**src/rtl/spi_pkg.sv**
```systemverilog
// Shared types and mode constants for the SPI master.
package spi_pkg;

    typedef enum logic [2:0] {
        IDLE,
        SETUP,
        SHIFT,
        HOLD,
        GAP
    } spi_master_state_t;

    localparam int unsigned SPI_CPOL = 0;
    localparam int unsigned SPI_CPHA = 0;

endpackage

```
**src/rtl/spi_clk_div.sv**
```systemverilog
// Half-period tick generator: tick fires on every CLK_DIV-th enabled cycle.
module spi_clk_div #(
    parameter int unsigned CLK_DIV = 4
) (
    input  logic clk_i,
    input  logic reset_i,
    input  logic en,
    input  logic clr,
    output logic tick
);

    localparam int unsigned DIV_W = (CLK_DIV > 1) ? $clog2(CLK_DIV) : 1;

    logic [DIV_W-1:0] cnt_q;
    logic [DIV_W-1:0] cnt_d;

    always_comb begin
        tick  = en && (cnt_q == DIV_W'(CLK_DIV - 1));
        cnt_d = cnt_q;
        if (clr || tick) begin
            cnt_d = '0;
        end else if (en) begin
            cnt_d = cnt_q + 1'b1;
        end
    end

    always_ff @(posedge clk_i or posedge reset_i) begin
        if (reset_i) begin
            cnt_q <= '0;
        end else begin
            cnt_q <= cnt_d;
        end
    end

endmodule

```
**src/rtl/spi_master.sv**
```systemverilog
// SPI mode-0 master: one word per valid/ready handshake, full duplex, MSB first.
module spi_master
    import spi_pkg::*;
#(
    parameter int unsigned DATA_W  = 8,
    parameter int unsigned CLK_DIV = 4,
    parameter int unsigned CS_GAP  = 2
) (
    input  logic              clk_i,
    input  logic              reset_i,
    input  logic [DATA_W-1:0] tx_data_i,
    input  logic              tx_valid_i,
    output logic              tx_ready_o,
    input  logic              MISO,
    output logic              SCK,
    output logic              MOSI,
    output logic              SS,
    output logic [DATA_W-1:0] rx_data_o,
    output logic              done,
    output logic              busy_o
);

    localparam int unsigned BIT_W = $clog2(DATA_W);
    localparam int unsigned GAP_W = (CS_GAP > 1) ? $clog2(CS_GAP) : 1;

    if (DATA_W < 2) begin : g_chk_data_w
        $error("spi_master: DATA_W must be >= 2");
    end
    if (CLK_DIV < 2) begin : g_chk_clk_div
        $error("spi_master: CLK_DIV must be >= 2");
    end
    if (CS_GAP < 1) begin : g_chk_cs_gap
        $error("spi_master: CS_GAP must be >= 1");
    end
    if (SPI_CPOL != 0 || SPI_CPHA != 0) begin : g_chk_mode
        $error("spi_master: only mode 0 is implemented");
    end

    spi_master_state_t state_q;
    logic [DATA_W-1:0] tx_sh_q;
    logic [DATA_W-1:0] rx_sh_q;
    logic [DATA_W-1:0] rx_data_q;
    logic [BIT_W-1:0]  bit_cnt_q;
    logic [GAP_W-1:0]  gap_cnt_q;
    logic              hold_half_q;
    logic              sck_q;
    logic              ss_q;
    logic              mosi_q;
    logic              ready_q;
    logic              busy_q;
    logic              done_q;

    logic div_en;
    logic div_tick;

    assign div_en = state_q inside {SETUP, SHIFT, HOLD};

    spi_clk_div #(
        .CLK_DIV(CLK_DIV)
    ) u_clk_div (
        .clk_i  (clk_i),
        .reset_i(reset_i),
        .en     (div_en),
        .clr    (!div_en),
        .tick   (div_tick)
    );

    always_ff @(posedge clk_i or posedge reset_i) begin
        if (reset_i) begin
            state_q     <= IDLE;
            tx_sh_q     <= '0;
            rx_sh_q     <= '0;
            rx_data_q   <= '0;
            bit_cnt_q   <= '0;
            gap_cnt_q   <= '0;
            hold_half_q <= 1'b0;
            sck_q       <= 1'b0;
            ss_q        <= 1'b1;
            mosi_q      <= 1'b0;
            ready_q     <= 1'b1;
            busy_q      <= 1'b0;
            done_q      <= 1'b0;
        end else begin
            done_q <= 1'b0;
            case (state_q)
                IDLE: begin
                    if (tx_valid_i && ready_q) begin
                        tx_sh_q   <= tx_data_i;
                        mosi_q    <= tx_data_i[DATA_W-1];
                        ss_q      <= 1'b0;
                        ready_q   <= 1'b0;
                        busy_q    <= 1'b1;
                        bit_cnt_q <= '0;
                        state_q   <= SETUP;
                    end
                end
                SETUP: begin
                    if (div_tick) begin
                        sck_q   <= 1'b1;
                        rx_sh_q <= {rx_sh_q[DATA_W-2:0], MISO};
                        state_q <= SHIFT;
                    end
                end
                SHIFT: begin
                    if (div_tick) begin
                        sck_q <= !sck_q;
                        if (!sck_q) begin
                            rx_sh_q <= {rx_sh_q[DATA_W-2:0], MISO};
                        end else if (bit_cnt_q == BIT_W'(DATA_W - 1)) begin
                            hold_half_q <= 1'b0;
                            state_q     <= HOLD;
                        end else begin
                            tx_sh_q   <= tx_sh_q << 1;
                            mosi_q    <= tx_sh_q[DATA_W-2];
                            bit_cnt_q <= bit_cnt_q + 1'b1;
                        end
                    end
                end
                // The last bit keeps its full low half-period before the CLK_DIV hold.
                HOLD: begin
                    if (div_tick) begin
                        if (!hold_half_q) begin
                            hold_half_q <= 1'b1;
                        end else begin
                            ss_q      <= 1'b1;
                            done_q    <= 1'b1;
                            rx_data_q <= rx_sh_q;
                            mosi_q    <= 1'b0;
                            gap_cnt_q <= '0;
                            state_q   <= GAP;
                        end
                    end
                end
                GAP: begin
                    if (gap_cnt_q == GAP_W'(CS_GAP - 1)) begin
                        ready_q <= 1'b1;
                        busy_q  <= 1'b0;
                        state_q <= IDLE;
                    end else begin
                        gap_cnt_q <= gap_cnt_q + 1'b1;
                    end
                end
                default: state_q <= IDLE;
            endcase
        end
    end

    assign tx_ready_o = ready_q;
    assign SCK        = sck_q;
    assign MOSI       = mosi_q;
    assign SS         = ss_q;
    assign rx_data_o  = rx_data_q;
    assign done       = done_q;
    assign busy_o     = busy_q;

endmodule

```
**config.mk**
```make
export PLATFORM = ihp-sg13g2
export DESIGN_NAME = spi_master
export DESIGN_NICKNAME = d
export VERILOG_FILES = /design/src/rtl/spi_pkg.sv /design/src/rtl/spi_clk_div.sv /design/src/rtl/spi_master.sv
export SDC_FILE = /design/constraint.sdc
export NUM_CORES = 1
export LEC_CHECK = 0
export ABC_AREA = 1
export BUFFER_PORTS_ARGS = -buffer_cell sg13g2_buf_4
export CAP_MARGIN = 20
export CELL_PAD_IN_SITES_DETAIL_PLACEMENT = 0
export CELL_PAD_IN_SITES_GLOBAL_PLACEMENT = 1
export CORE_AREA = 24 24 115 118
export DETAILED_ROUTE_END_ITERATION = 8
export DIE_AREA = 0 0 139 142
export GPL_TIMING_DRIVEN = 0
export HOLD_SLACK_MARGIN = 0.1
export PLACE_DENSITY = 0.79
export SYNTH_ARGS = -nofsm -noshare
export SYNTH_HDL_FRONTEND = slang
export SYNTH_HIERARCHICAL = 1
export SYNTH_SLANG_ARGS = --single-unit
```
**constraint.sdc**
```tcl
create_clock -name clk_i -period 1.7 [get_ports clk_i]
set_input_delay 0.34 -clock clk_i [delete_from_list [all_inputs] [get_ports clk_i]]
set_output_delay 0.34 -clock clk_i [all_outputs]
set_load 0.02 [all_outputs]
```
Yosys cells after proc, flatten, opt, wreduce, memory -nomap -nowiden:

Cells that the tools add are included.

* $add $sub $neg: 3
* equality and inequality tests: 16
* mux-type cells: 53
* reduce and logical (&&, ||, !) cells: 25

Operators by type and width (count)
* $mux 3: 12
* $mux 7: 4
* $mux 8: 3
* $mux 1: 21
* $ne 2x2->1 const B: 9
* $pmux 8 s2: 1
* $pmux 3 s5: 1
* $pmux 7 s2: 1
* $reduce_bool 2->1: 7
* $pmux 1 s2: 6
* $reduce_and 3->1: 4
* $reduce_and 5->1: 2
* $reduce_and 4->1: 2
* $reduce_and 8->1: 1
* $reduce_and 7->1: 1
* $eq 3x2->1 const B: 2
* $eq 3x3->1 const B: 2
* $pmux 3 s2: 1
* $reduce_bool 3->1: 2
* $mux 2: 2
* $add 3x1->3 const B: 1
* $eq 3x1->1 const B: 1
* $logic_not 3->1: 1
* $pmux 1 s3: 1
* other kinds (7): 9

* flip-flop bits (word level): 39
* bits of input ports: 12
* output and inout port bits: 14
* logic and storage cells: 111

Logic depth before layout (Yosys ltp):

Gate-level depths: netlist (run 1).

* depth after elaboration: 5
* mapped depth: 11
* mapped depth without buffers: 11

Cells and area by module:

The synthesis (run 1) kept the hierarchy.

By module, submodules not included
* spi_master: instances 1, cells each 211, area an instance 3206.0 um^2, seq. area each 1812.6 um^2
* spi_clk_div: instances 1, cells each 13, area an instance 186.9 um^2, seq. area each 98.0 um^2

Least setup slack after synthesis (run 1):

OpenSTA, ideal clock, no wires.

* path kind: flip-flop to flip-flop
* start: register state_q[0]
* end: register rx_data_q[0] (netlist: rx_data_o[0])
* library setup time: 0.121 ns
* data arrival time: 1.091 ns
* data required time: 1.579 ns
* setup slack: 0.488 ns
* cell stages (with the launch flop): 10
* clock period less this slack: 1.212 ns
* cell sequence: dfrbpq_1 > nor2_1 > nor2_1 > nand3_1 > inv_1 > nand2_2 > nor2_2 > buf_4 > nor2_1 > a21oi_2

* longest elaborated chain between the ends: 4
* elaborated cells on any way between the ends: 6
* classes of those cells: eq/ne (3); reduce/logical (3)

RTL lines
* from (decl): line spi_master.sv:39 `spi_master_state_t state_q;`
* from (signal assigned): line spi_master.sv:70 `state_q <= IDLE;`
* from (signal assigned): line spi_master.sv:94 `state_q <= SETUP;`
* from (signal assigned): line spi_master.sv:101 `state_q <= SHIFT;`
* $eq 3x1->1 / $eq 3x2->1 (equally long branches): line spi_master.sv:56 `assign div_en = state_q inside {SETUP, SHIFT, HOLD};`
* $reduce_bool 3->1 *: line spi_master.sv:56
* net div_en: line spi_master.sv:53 `logic div_en;`
* $logic_and 1x1->1 *: line spi_clk_div.sv:18 `tick = en && (cnt_q == DIV_W'(CLK_DIV - 1));`
* net div_tick: line spi_master.sv:54 `logic div_tick;`
* $reduce_and 3->1 (no source line) *
* to (signal assigned): line spi_master.sv:127 `rx_data_q <= rx_sh_q;`
* to (decl): line spi_master.sv:42 `logic [DATA_W-1:0] rx_data_q;`

The timed path passes the listed nets; every way through them passes the cells marked *.
A chain may end at the register's enable or synchronous reset.

Final worst setup path (run 1):

* start: register state_q[1]
* end: register rx_sh_q[2]

* longest elaborated chain between the ends: 5
* elaborated cells on any way between the ends: 11
* classes of those cells: eq/ne (6); mux (1); reduce/logical (4)

RTL lines
* $eq 3x1->1 / $eq 3x2->1 (equally long branches): line spi_master.sv:56
* $reduce_bool 3->1 *: line spi_master.sv:56
* net div_en: line spi_master.sv:53
* $logic_and 1x1->1 *: line spi_clk_div.sv:18
* net div_tick: line spi_master.sv:54
* $ne 2x2->1 (no source line)
* $reduce_and 4->1 (no source line) *
* to (signal assigned): line spi_master.sv:100 `rx_sh_q <= {rx_sh_q[DATA_W-2:0], MISO};`
* to (signal assigned): line spi_master.sv:108 `rx_sh_q <= {rx_sh_q[DATA_W-2:0], MISO};`
* to (decl): line spi_master.sv:41 `logic [DATA_W-1:0] rx_sh_q;`

Marked as above.

==> results of run 1 <==
==> cell usage after synthesis <==
cell type	instances	area [um^2]
buf_4	2	29.0
nor2_1	18	131
inv_1	32	174
a21oi_2	2	29.0
nor3_2	1	16.3
buf_1	2	14.5
nor2b_1	4	36.3
mux2_1	1	18.1
nand3_1	18	163
nand2_1	58	421
a21oi_1	10	90.7
buf_2	1	9.07
nor2_2	3	32.7
and3_1	1	12.7
nor3_1	4	36.3
dfrbpq_1	39	1910
o21ai_1	22	200
nand2b_2	1	14.5
nand2_2	5	54.4
==> per-stage QoR <==
step | cell area, um^2 | utilization
detailed placement | 3860 | 0.469
floorplan | 3390 | -
global route | 4040 | 0.491
finish | 4040 | 0.491
global placement | 3760 | 0.456
CTS | 3990 | 0.485
==> kinds of logic (layout without fill, tap and decap cells) <==
family / count (synthesis) / in the layout / share of synthesized area
mux: 1 / 1 / 0.00535
simple gates: 113 / 113 / 0.271
flops: 39 / 39 / 0.563
compound gates: 34 / 34 / 0.0941
buf+inv: 37 / 92 / 0.0668
==> layer usage <==
metal / GRT usage / up-vias
Metal5: 0 / -
Metal4: 0 / 0
Metal3: 0.0651 / 12
Metal2: 0.114 / 657
Metal1: - / 852
==> final timing paths <==
check / startpoint / to / slack, ns / cells past startpoint
worst max-delay path: state_q[1] / rx_sh_q[2] / 0.23 / 10
min in group asynchronous: reset_i / u_clk_div/cnt_q[0] / 0.33 / 2
worst min-delay path: tx_sh_q[4] / tx_sh_q[4] / 0.29 / 2
worst max register to register: state_q[1] / rx_sh_q[2] / 0.23 / 10
max in group asynchronous: reset_i / gap_cnt_q / 0.92 / 4
worst min register to register: tx_sh_q[4] / tx_sh_q[4] / 0.29 / 2
==> sequential cells by signal, summed over array words and instances (netlist names) <==
name / flops
MOSI: 1
SCK: 1
SS: 1
bit_cnt_q: 3
busy_o: 1
done: 1
gap_cnt_q: 1
hold_half_q: 1
rx_data_o: 8
rx_sh_q: 8
state_q: 3
tx_ready_o: 1
tx_sh_q: 7
u_clk_div/cnt_q: 2
==> cell type report <==
type | instances | area, um^2 | area share
clock buffer | 9 | 131 | 0.0323
inverter | 32 | 174 | 0.0431
multi-input combinational | 148 | 1260 | 0.311
buffer | 5 | 52.6 | 0.0130
clock inverter | 1 | 5.44 | 0.00135
sequential | 39 | 1910 | 0.473
timing repair buffer | 45 | 510 | 0.126
==> worst register-to-register path, stage delays in order (launching register included) <==
cell and delay (ns):
dfrbpq_1 0.25, nor2_1 0.11, nor2_2 0.11, nand3_1 0.12
inv_1 0.11, inv_1 0.09, a21oi_2 0.09, nand2_2 0.10
buf_4 0.10, buf_1 0.14, o21ai_1 0.11
==> where the power goes <==
| part | internal (mW) | switching [mW] | total [mW] |
|---|---|---|---|
| combinational | 0.0172 | 0.0184 | 0.0356 |
| clock | 0.195 | 0.200 | 0.396 |
| sequential | 1.23 | 0.000175 | 1.23 |
==> repair_timing <==
item,CTS,global route
hold buffers,0,0
setup buffers,0,6
gates resized for setup,0,2
endpoints found under the setup margin,0,22
==> key figures, run 1 <==
STA
  • Fmax achieved: 0.681 GHz
  • Final hold vios: 0
  • RSZ-0062 raised after global routing: no
  • Tmin final: 1.47 ns
  • Slew @ Worst Pin: 0.236 ns
  • TNS Setup: 0 ns
  • Clock Skews: 0.00667 ns
  • Max-fanout violation count: 0
  • PnR worst setup slack: 0.233 ns
  • Worst hold slack: 0.287 ns
  • Final Slew Violations: 0
  • Tcrit/Tclk final: 0.863
  • # setup viols final: 0
  • Relative slew slack: 0.906

Die
  • Full die area: 19,700 um^2
  • Core ar.: 8230 um^2
  • Number of cell rows: 24
  • IO Count: 26
  • Initial Utilization: 0.412
  • Chip Width: 139 um
  • Tap Count: 0
  • Die Y: 142 um

Cells and area
  • Area growth from synthesis to layout: 19.1%
  • Final #Nets: 292
  • Post-Layout Cell Count: 279
  • Antenna diodes: 0
  • Most common cell after layout, fill and taps aside: nand2_1
  • Fill cells: 498
  • Commonest non-fill, non-tap cells in the layout: nand2_1 (58), dfrbpq_1 (39), buf_4 (36), inv_1 (33), o21ai_1 (22)
  • Layout cell share with drive strength beyond 1: 0.183

Routing
  • WL Metal2: 3220 um
  • Wirelength per Cell: 20.8 um
  • Via count: 1,521
  • DR WL Metal4: 66 um
  • Antenna Nets Post-Route: 0
  • # DRC: 0
  • WL Metal3: 2520 um
  • Top Metal Used: Metal4
  • Initial DRC Count: 83
  • DR pass1 iterations: 4
  • Routed WL: 5810 um
  • Via density: 5.45

Worst setup path
  • CP max FO: 8
  • Crit-path leading delay family: buffers and inverters
  • Startpoint Class: flip-flop
  • CP Capture Type: flip-flop
  • WP data required: 1.79 ns
  • Largest stage delay, worst path: 0.25 ns
  • Slowest cell on crit path: dfrbpq_1
  • CP bufs+invs: 4
  • Critical Path AT: 1.56 ns
  • CP cell instances: nor2_1 > nor2_2 > nand3_1 > inv_1 > inv_1 > a21oi_2 > nand2_2 > buf_4 > buf_1 > o21ai_1
  • Cell repeated most along the worst path: inv_1
  • Critical path class: reg2reg

Global route
  • First-pass GRT wire length: 9430 um
  • Antenna violations before repair: 0
  • Largest net degree at the start of global routing: 9
  • GR Util All Layers: 0.0431
  • Number of global-route vias before repair: 1,549
  • Global route overflow: 0

Synth
  • FF+latch count, synth: 39
  • Mapped Area: 3390 um^2
  • Syn Nets: 236
  • Syn Area/Cell: 15.1 um^2
  • Mapped Cells: 224
  • Post-synthesis sequential area ratio: 0.563
  • Synth warnings: 4
  • Synth unique cells: 19

Clock network
  • CTS Sinks: 39
  • Max Root-Sink Buffers: 2
  • Num CTS Buffers: 9
  • Clock root buffer: buf_4
  • Worst-Skew Late Latency: 0.23 ns
  • CTS tree: done
  • Clock slew at reported path FFs: 0.04 ns
  • H-tree depth: 3

Pwr
  • Overall Power: 1.66 mW
  • Cell Pwr Density: 410 nW/um^2
  • Worst IR Drop VDD: 2710 uV
  • Static Leak: 279 nW

Run status
  • Outcome: finished, final reports clean

Placement
  • Hpwl dp: 4480 um
  • GPL Wtd Cong: 0.481
  • Placed Cells: 263
  • PortBufs: 25
  • Placement Setup Slack: 0.0747 ns

Hold path
  • Hold crit path type: reg2reg

Job
  • Max-cap violations: 0
(Power assumes the default switching activity.)
==> run 2: changes to the inputs <==
Settings changed: ABC_AREA 1 to 0, CORE_AREA 24 24 115 118 to 24 24 107 126, CTS_CLUSTER_SIZE set to 5, DIE_AREA 0 0 139 142 to 0 0 131 150, PLACE_DENSITY 0.79 to 0.75.
==> key figures, run 2 <==
Run status
  • Outcome: finished, final reports clean

Synth
  • Area leader, netlist: dfrbpq_1
  • Post-synth top area share: 0.573
  • FF+latch count, synth: 39
  • Post-synthesis sequential area ratio: 0.573
  • Synth top cells by count: dfrbpq_1 (39), mux2_1 (31), nor2_1 (13)
  • Synth warnings: 4
  • Synth unique cells: 31
  • Syn Nets: 173
  • Mapped Area: 3330 um^2
  • Main synth FF type: dfrbpq_1
  • Most frequent cell after synthesis: dfrbpq_1
  • Top post-synthesis cells by area: dfrbpq_1 (57%), mux2_1 (17%), nor2_1 (2.8%), a21oi_1 (2.4%), nand2_1 (2.2%)
  • Syn Area/Cell: 20.7 um^2
  • Mapped Cells: 161

Global route
  • First-pass GRT wire length: 8940 um
  • GR Util All Layers: 0.0423
  • Antenna violations before repair: 0
  • Number of global-route vias before repair: 1,391
  • Global route overflow: 0
  • Largest net degree at the start of global routing: 9

STA
  • Final Slew Violations: 0
  • Final hold vios: 0
  • Max-fanout violation count: 0
  • Slew @ Worst Pin: 0.241 ns
  • TNS Setup: 0 ns
  • Tmin final: 1.57 ns
  • PnR worst setup slack: 0.127 ns
  • RSZ-0062 raised after global routing: no
  • Relative slew slack: 0.904
  • Clock Skews: 0.00506 ns
  • # setup viols final: 0
  • Tcrit/Tclk final: 0.925
  • Fmax achieved: 0.636 GHz

Clock network
  • Clock root buffer: buf_4
  • Num CTS Buffers: 9
  • Max Root-Sink Buffers: 2
  • Clock slew at reported path FFs: 0.04 ns
  • Worst-Skew Late Latency: 0.23 ns
  • CTS tree: done
  • CTS Sinks: 39
  • H-tree depth: 3
  • Post-CTS Hold Fix Bufs: 0

Placement
  • PortBufs: 25
  • Placed cell areas: 3780 um^2
  • Placement Setup Slack: -0.374 ns
  • GPL Wtd Cong: 0.496
  • Hpwl dp: 4270 um

Die
  • Initial Utilization: 0.411
  • Full die area: 19,700 um^2
  • Core ar.: 8110 um^2
  • Number of cell rows: 26
  • Die Y: 150 um
  • IO Count: 26
  • Tap Count: 0
  • Chip Width: 131 um

Worst setup path
  • Reg2reg end: tx_sh_q[3]
  • Startpoint Class: flip-flop
  • Critical path class: reg2reg
  • WP data required: 1.81 ns
  • CP max FO: 8
  • Critical Path AT: 1.69 ns
  • CP Capture Type: flip-flop
  • Setup slack, reg-to-reg: 0.13 ns
  • R2r startpoint: state_q[1]
  • R2R depth: 11

Pwr
  • Cell Pwr Density: 860 nW/um^2
  • Overall Power: 3.42 mW
  • Worst IR Drop VDD: 11,600 uV
  • Static Leak: 285 nW

Routing
  • Routed WL: 5600 um
  • Initial DRC Count: 70
  • Via density: 6.17
  • Antenna Nets Post-Route: 0
  • DR pass1 iterations: 4
  • # DRC: 0
  • Wirelength per Cell: 26.7 um
  • Via count: 1,295

Cells and area
  • Layout cell share with drive strength beyond 1: 0.248
  • Antenna diodes: 0
  • Final #Nets: 223
  • Area growth from synthesis to layout: 19.2%
  • Most common cell after layout, fill and taps aside: dfrbpq_1
  • Fin area: 3970 um^2
  • Commonest non-fill, non-tap cells in the layout: dfrbpq_1 (38), buf_4 (36), mux2_1 (31)

Hold path
  • Hold path startpoint: MISO
  • Hold crit path type: in2reg
  • Hold EP: rx_sh_q[0]
  • Hold Crit Depth: 2

Job
  • Max-cap violations: 0
-- run 2: changes by cell type in the layout (fill, tap and decap cells not counted), sizes merged, moves of 7 or more --
cell,change
nand2,-52
buf,-7
inv,-20
o21ai,-15
nand3,-14
mux2,+30
-- run 2: layout make-up --
cell class,count,area [um^2]
plain buffers,4,90.7
clock buffers,9,131
clock inverters,1,5.44
fillers,466,4140
inverters,12,67.1
multi-input cells,106,1280
flip-flops and latches,39,1910
repair buffers,39,490
-- run 2: cell families (layout without fill, tap and decap cells) --
logic type,Yosys count,in the layout,synth area share
simple gates,54,54,0.146
flops,39,39,0.573
mux,31,31,0.169
compound gates,20,20,0.0599
buf+inv,16,65,0.0474
xor+xnor,1,1,0.00435
-- run 2: report_power, final --
part | switching, mW | internal [mW] | total [mW]
Clock | 0.200 | 0.195 | 0.395
Combinational | 0.471 | 0.625 | 1.10
Sequential | 0.173 | 1.75 | 1.93
Total | 0.843 | 2.57 | 3.42
-- run 2: what timing repair did --
| action | in CTS | in global routing |
|---|---|---|
| gates resized for setup | 7 | 3 |
| endpoints found under the setup margin | 28 | 13 |
| setup buffers | 1 | 1 |
| pin swaps | 1 | 1 |
-- run 2: worst max path at each step --
stage | depth (start not counted) | endpoint | from
2_1_floorplan | 9 | tx_sh_q[0] | state_q[1]
3_3_place_gp | 9 | tx_sh_q[4] | state_q[1]
4_1_cts | 12 | rx_data_o[3] | state_q[1]
5_1_grt | 12 | rx_data_o[3] | state_q[1]
3_5_place_dp | 12 | rx_data_o[1] | state_q[1]
6_report | 11 | tx_sh_q[3] | state_q[1]
-- run 2: worst max-delay path, cell delays in order (launching register included) --
cell      delay, ns
dfrbpq_2       0.21
buf_8          0.08
buf_4          0.11
nor2_2         0.06
nor2_2         0.08
and2_1         0.11
and2_2         0.14
and3_1         0.14
nand2_1        0.08
a21oi_2        0.10
buf_2          0.16
mux2_1         0.19
-- run 2: routing by layer --
layer / track usage / up-vias / wire length [um]
Metal1: - / 689 / -
Metal2: 0.112 / 583 / 3060
Metal5: 0 / - / 0
Metal3: 0.0632 / 23 / 2410
Metal4: 0.000964 / 0 / 126
-- run 2: metrics by stage --
step	hold WS (ns)	util	std cells
floorplan	0.280	-	161
global placement	0.291	0.456	186
detailed placement	0.308	0.466	198
CTS	0.296	0.487	209
global route	0.275	0.489	210
finish	0.304	0.489	210
==> run 3: changes to the inputs <==
Settings changed: ABC_AREA 0 to unset.
Clock period 1.7 ns to 2 ns, I/O delays scaled along.
==> key figures, run 3 (synthesis gave the netlist of run 2 again) <==
Die
  • Number of cell rows: 26
  • Die Y: 150 um
  • Tap Count: 0
  • IO Count: 26
  • Core ar.: 8110 um^2
  • Chip Width: 131 um
  • Initial Utilization: 0.411
  • Full die area: 19,700 um^2

Pwr
  • Static Leak: 287 nW
  • Cell Pwr Density: 732 nW/um^2
  • Worst IR Drop VDD: 9630 uV
  • Overall Power: 2.87 mW

Worst setup path
  • Startpoint Class: flip-flop
  • CP max FO: 8
  • Slowest cell on crit path: dfrbpq_1
  • R2R depth: 12
  • CP Capture Type: flip-flop
  • Largest stage delay, worst path: 0.23 ns
  • Setup slack, reg-to-reg: 0.18 ns
  • Critical path class: reg2reg
  • Cell repeated most along the worst path: nor2_2
  • WP data required: 2.11 ns
  • Critical Path AT: 1.93 ns
  • Reg2reg end: rx_data_o[1]
  • CP cell instances: buf_8 > buf_2 > nor2_2 > nor2_2 > and2_1 > and2_1 > nand2_1 > nand2b_1 > nor2_2 > buf_4 > buf_2 > mux2_1
  • R2r startpoint: state_q[1]

Routing
  • DR pass1 iterations: 4
  • Initial DRC Count: 43
  • WL Metal2: 2940 um
  • Antenna Nets Post-Route: 0
  • Routed WL: 5510 um
  • DR WL Metal4: 215 um
  • WL Metal3: 2360 um
  • Via count: 1,288
  • Via density: 6.19
  • Wirelength per Cell: 26.5 um
  • # DRC: 0

STA
  • Max-fanout violation count: 0
  • Tcrit/Tclk final: 0.909
  • Final Slew Violations: 0
  • # setup viols final: 0
  • RSZ-0062 raised after global routing: no
  • Worst hold slack: 0.308 ns
  • TNS Setup: 0 ns
  • Clock Skews: 0.00409 ns
  • Fmax achieved: 0.550 GHz
  • Final hold vios: 0
  • Relative slew slack: 0.904
  • Slew @ Worst Pin: 0.241 ns
  • Tmin final: 1.82 ns

Global route
  • Number of global-route vias before repair: 1,384
  • First-pass GRT wire length: 8890 um
  • Grt Metal3 use: 0.0627
  • GR Util All Layers: 0.0421
  • Metal4 usage: 0.000964
  • Metal2 Use GR: 0.111
  • Largest net degree at the start of global routing: 9
  • Global route overflow: 0
  • Antenna violations before repair: 0
  • Most used routing layer: Metal2

Placement
  • Placed Cells: 198
  • Hpwl dp: 4270 um
  • PortBufs: 25
  • GPL Wtd Cong: 0.496
  • Placed cell areas: 3780 um^2

Job
  • Max-cap violations: 0

Clock network
  • H-tree depth: 3
  • Clock root buffer: buf_4
  • Num CTS Buffers: 9
  • Worst-Skew Late Latency: 0.23 ns
  • CTS Sinks: 39
  • CTS tree: done
  • Clock slew at reported path FFs: 0.04 ns
  • Max Root-Sink Buffers: 2
  • Setup bufs post-CTS: 0

Hold path
  • Hold crit path type: reg2reg
  • Hold path startpoint: SS
  • Hold EP: SS
  • Hold Crit Depth: 2

Run status
  • Outcome: finished, final reports clean

Cells and area
  • Commonest non-fill, non-tap cells in the layout: dfrbpq_1 (39), buf_4 (35), mux2_1 (31), inv_1 (12), nor2_1 (12)
  • Area growth from synthesis to layout: 17.8%
  • Final #Nets: 221
  • Post-Layout Cell Count: 208
  • Layout cell share with drive strength beyond 1: 0.231
  • Fin area: 3930 um^2
  • Most common cell after layout, fill and taps aside: dfrbpq_1
  • Antenna diodes: 0
[run 3: cell type report]
class	instances	area, um^2
fill	467	4190
sequential	39	1910
multi-input combinational	106	1270
timing repair buffer	37	454
clock buffer	9	131
buffer	4	90.7
inverter	12	67.1
clock inverter	1	5.44
[run 3: report_power, final]
group | switching, mW | total [mW] | internal [mW]
sequential | 0.146 | 1.64 | 1.49
clock | 0.170 | 0.336 | 0.166
combinational | 0.393 | 0.903 | 0.510
[run 3: through the flow]
stage               worst slack, ns   util
global placement              0.425  0.456
floorplan                     0.598      -
global route                 0.0276  0.484
finish                        0.182  0.484
detailed placement          -0.0742  0.466
CTS                         0.00924  0.483
[run 3: worst max-delay path by stage]
stage	slack [ns]	depth (start not counted)	from	end
after global placement	0.42	9	state_q[1]	tx_sh_q[4]
after global routing	0.03	12	state_q[1]	rx_data_o[3]
after CTS	0.009	12	state_q[1]	rx_data_o[3]
after floorplan	0.60	9	state_q[1]	tx_sh_q[0]
after detailed placement	-0.07	12	state_q[1]	rx_data_o[1]
final	0.18	12	state_q[1]	rx_data_o[1]
[run 3: worst max-delay path, delay by kind of cell (launching register included)]
| kind | cells | cell delay (ns) |
|---|---|---|
| and+or+nand+nor | 7 | 0.80 |
| DFF | 1 | 0.23 |
| muxes | 1 | 0.18 |
| buffers and inverters | 4 | 0.48 |
[run 3: what timing repair did]
action / CTS / global route
endpoints found under the hold margin: 0 / 0
endpoints found under the setup margin: 6 / 16
hold buffers: 0 / 0
resized for setup: 1 / 2
[run 3: per-layer routing]
| layer | share of wire | up-vias |
|---|---|---|
| Metal5 | 0 | - |
| Metal4 | 0.039 | 0 |
| Metal3 | 0.43 | 35 |
| Metal2 | 0.53 | 567 |
| Metal1 | - | 686 |
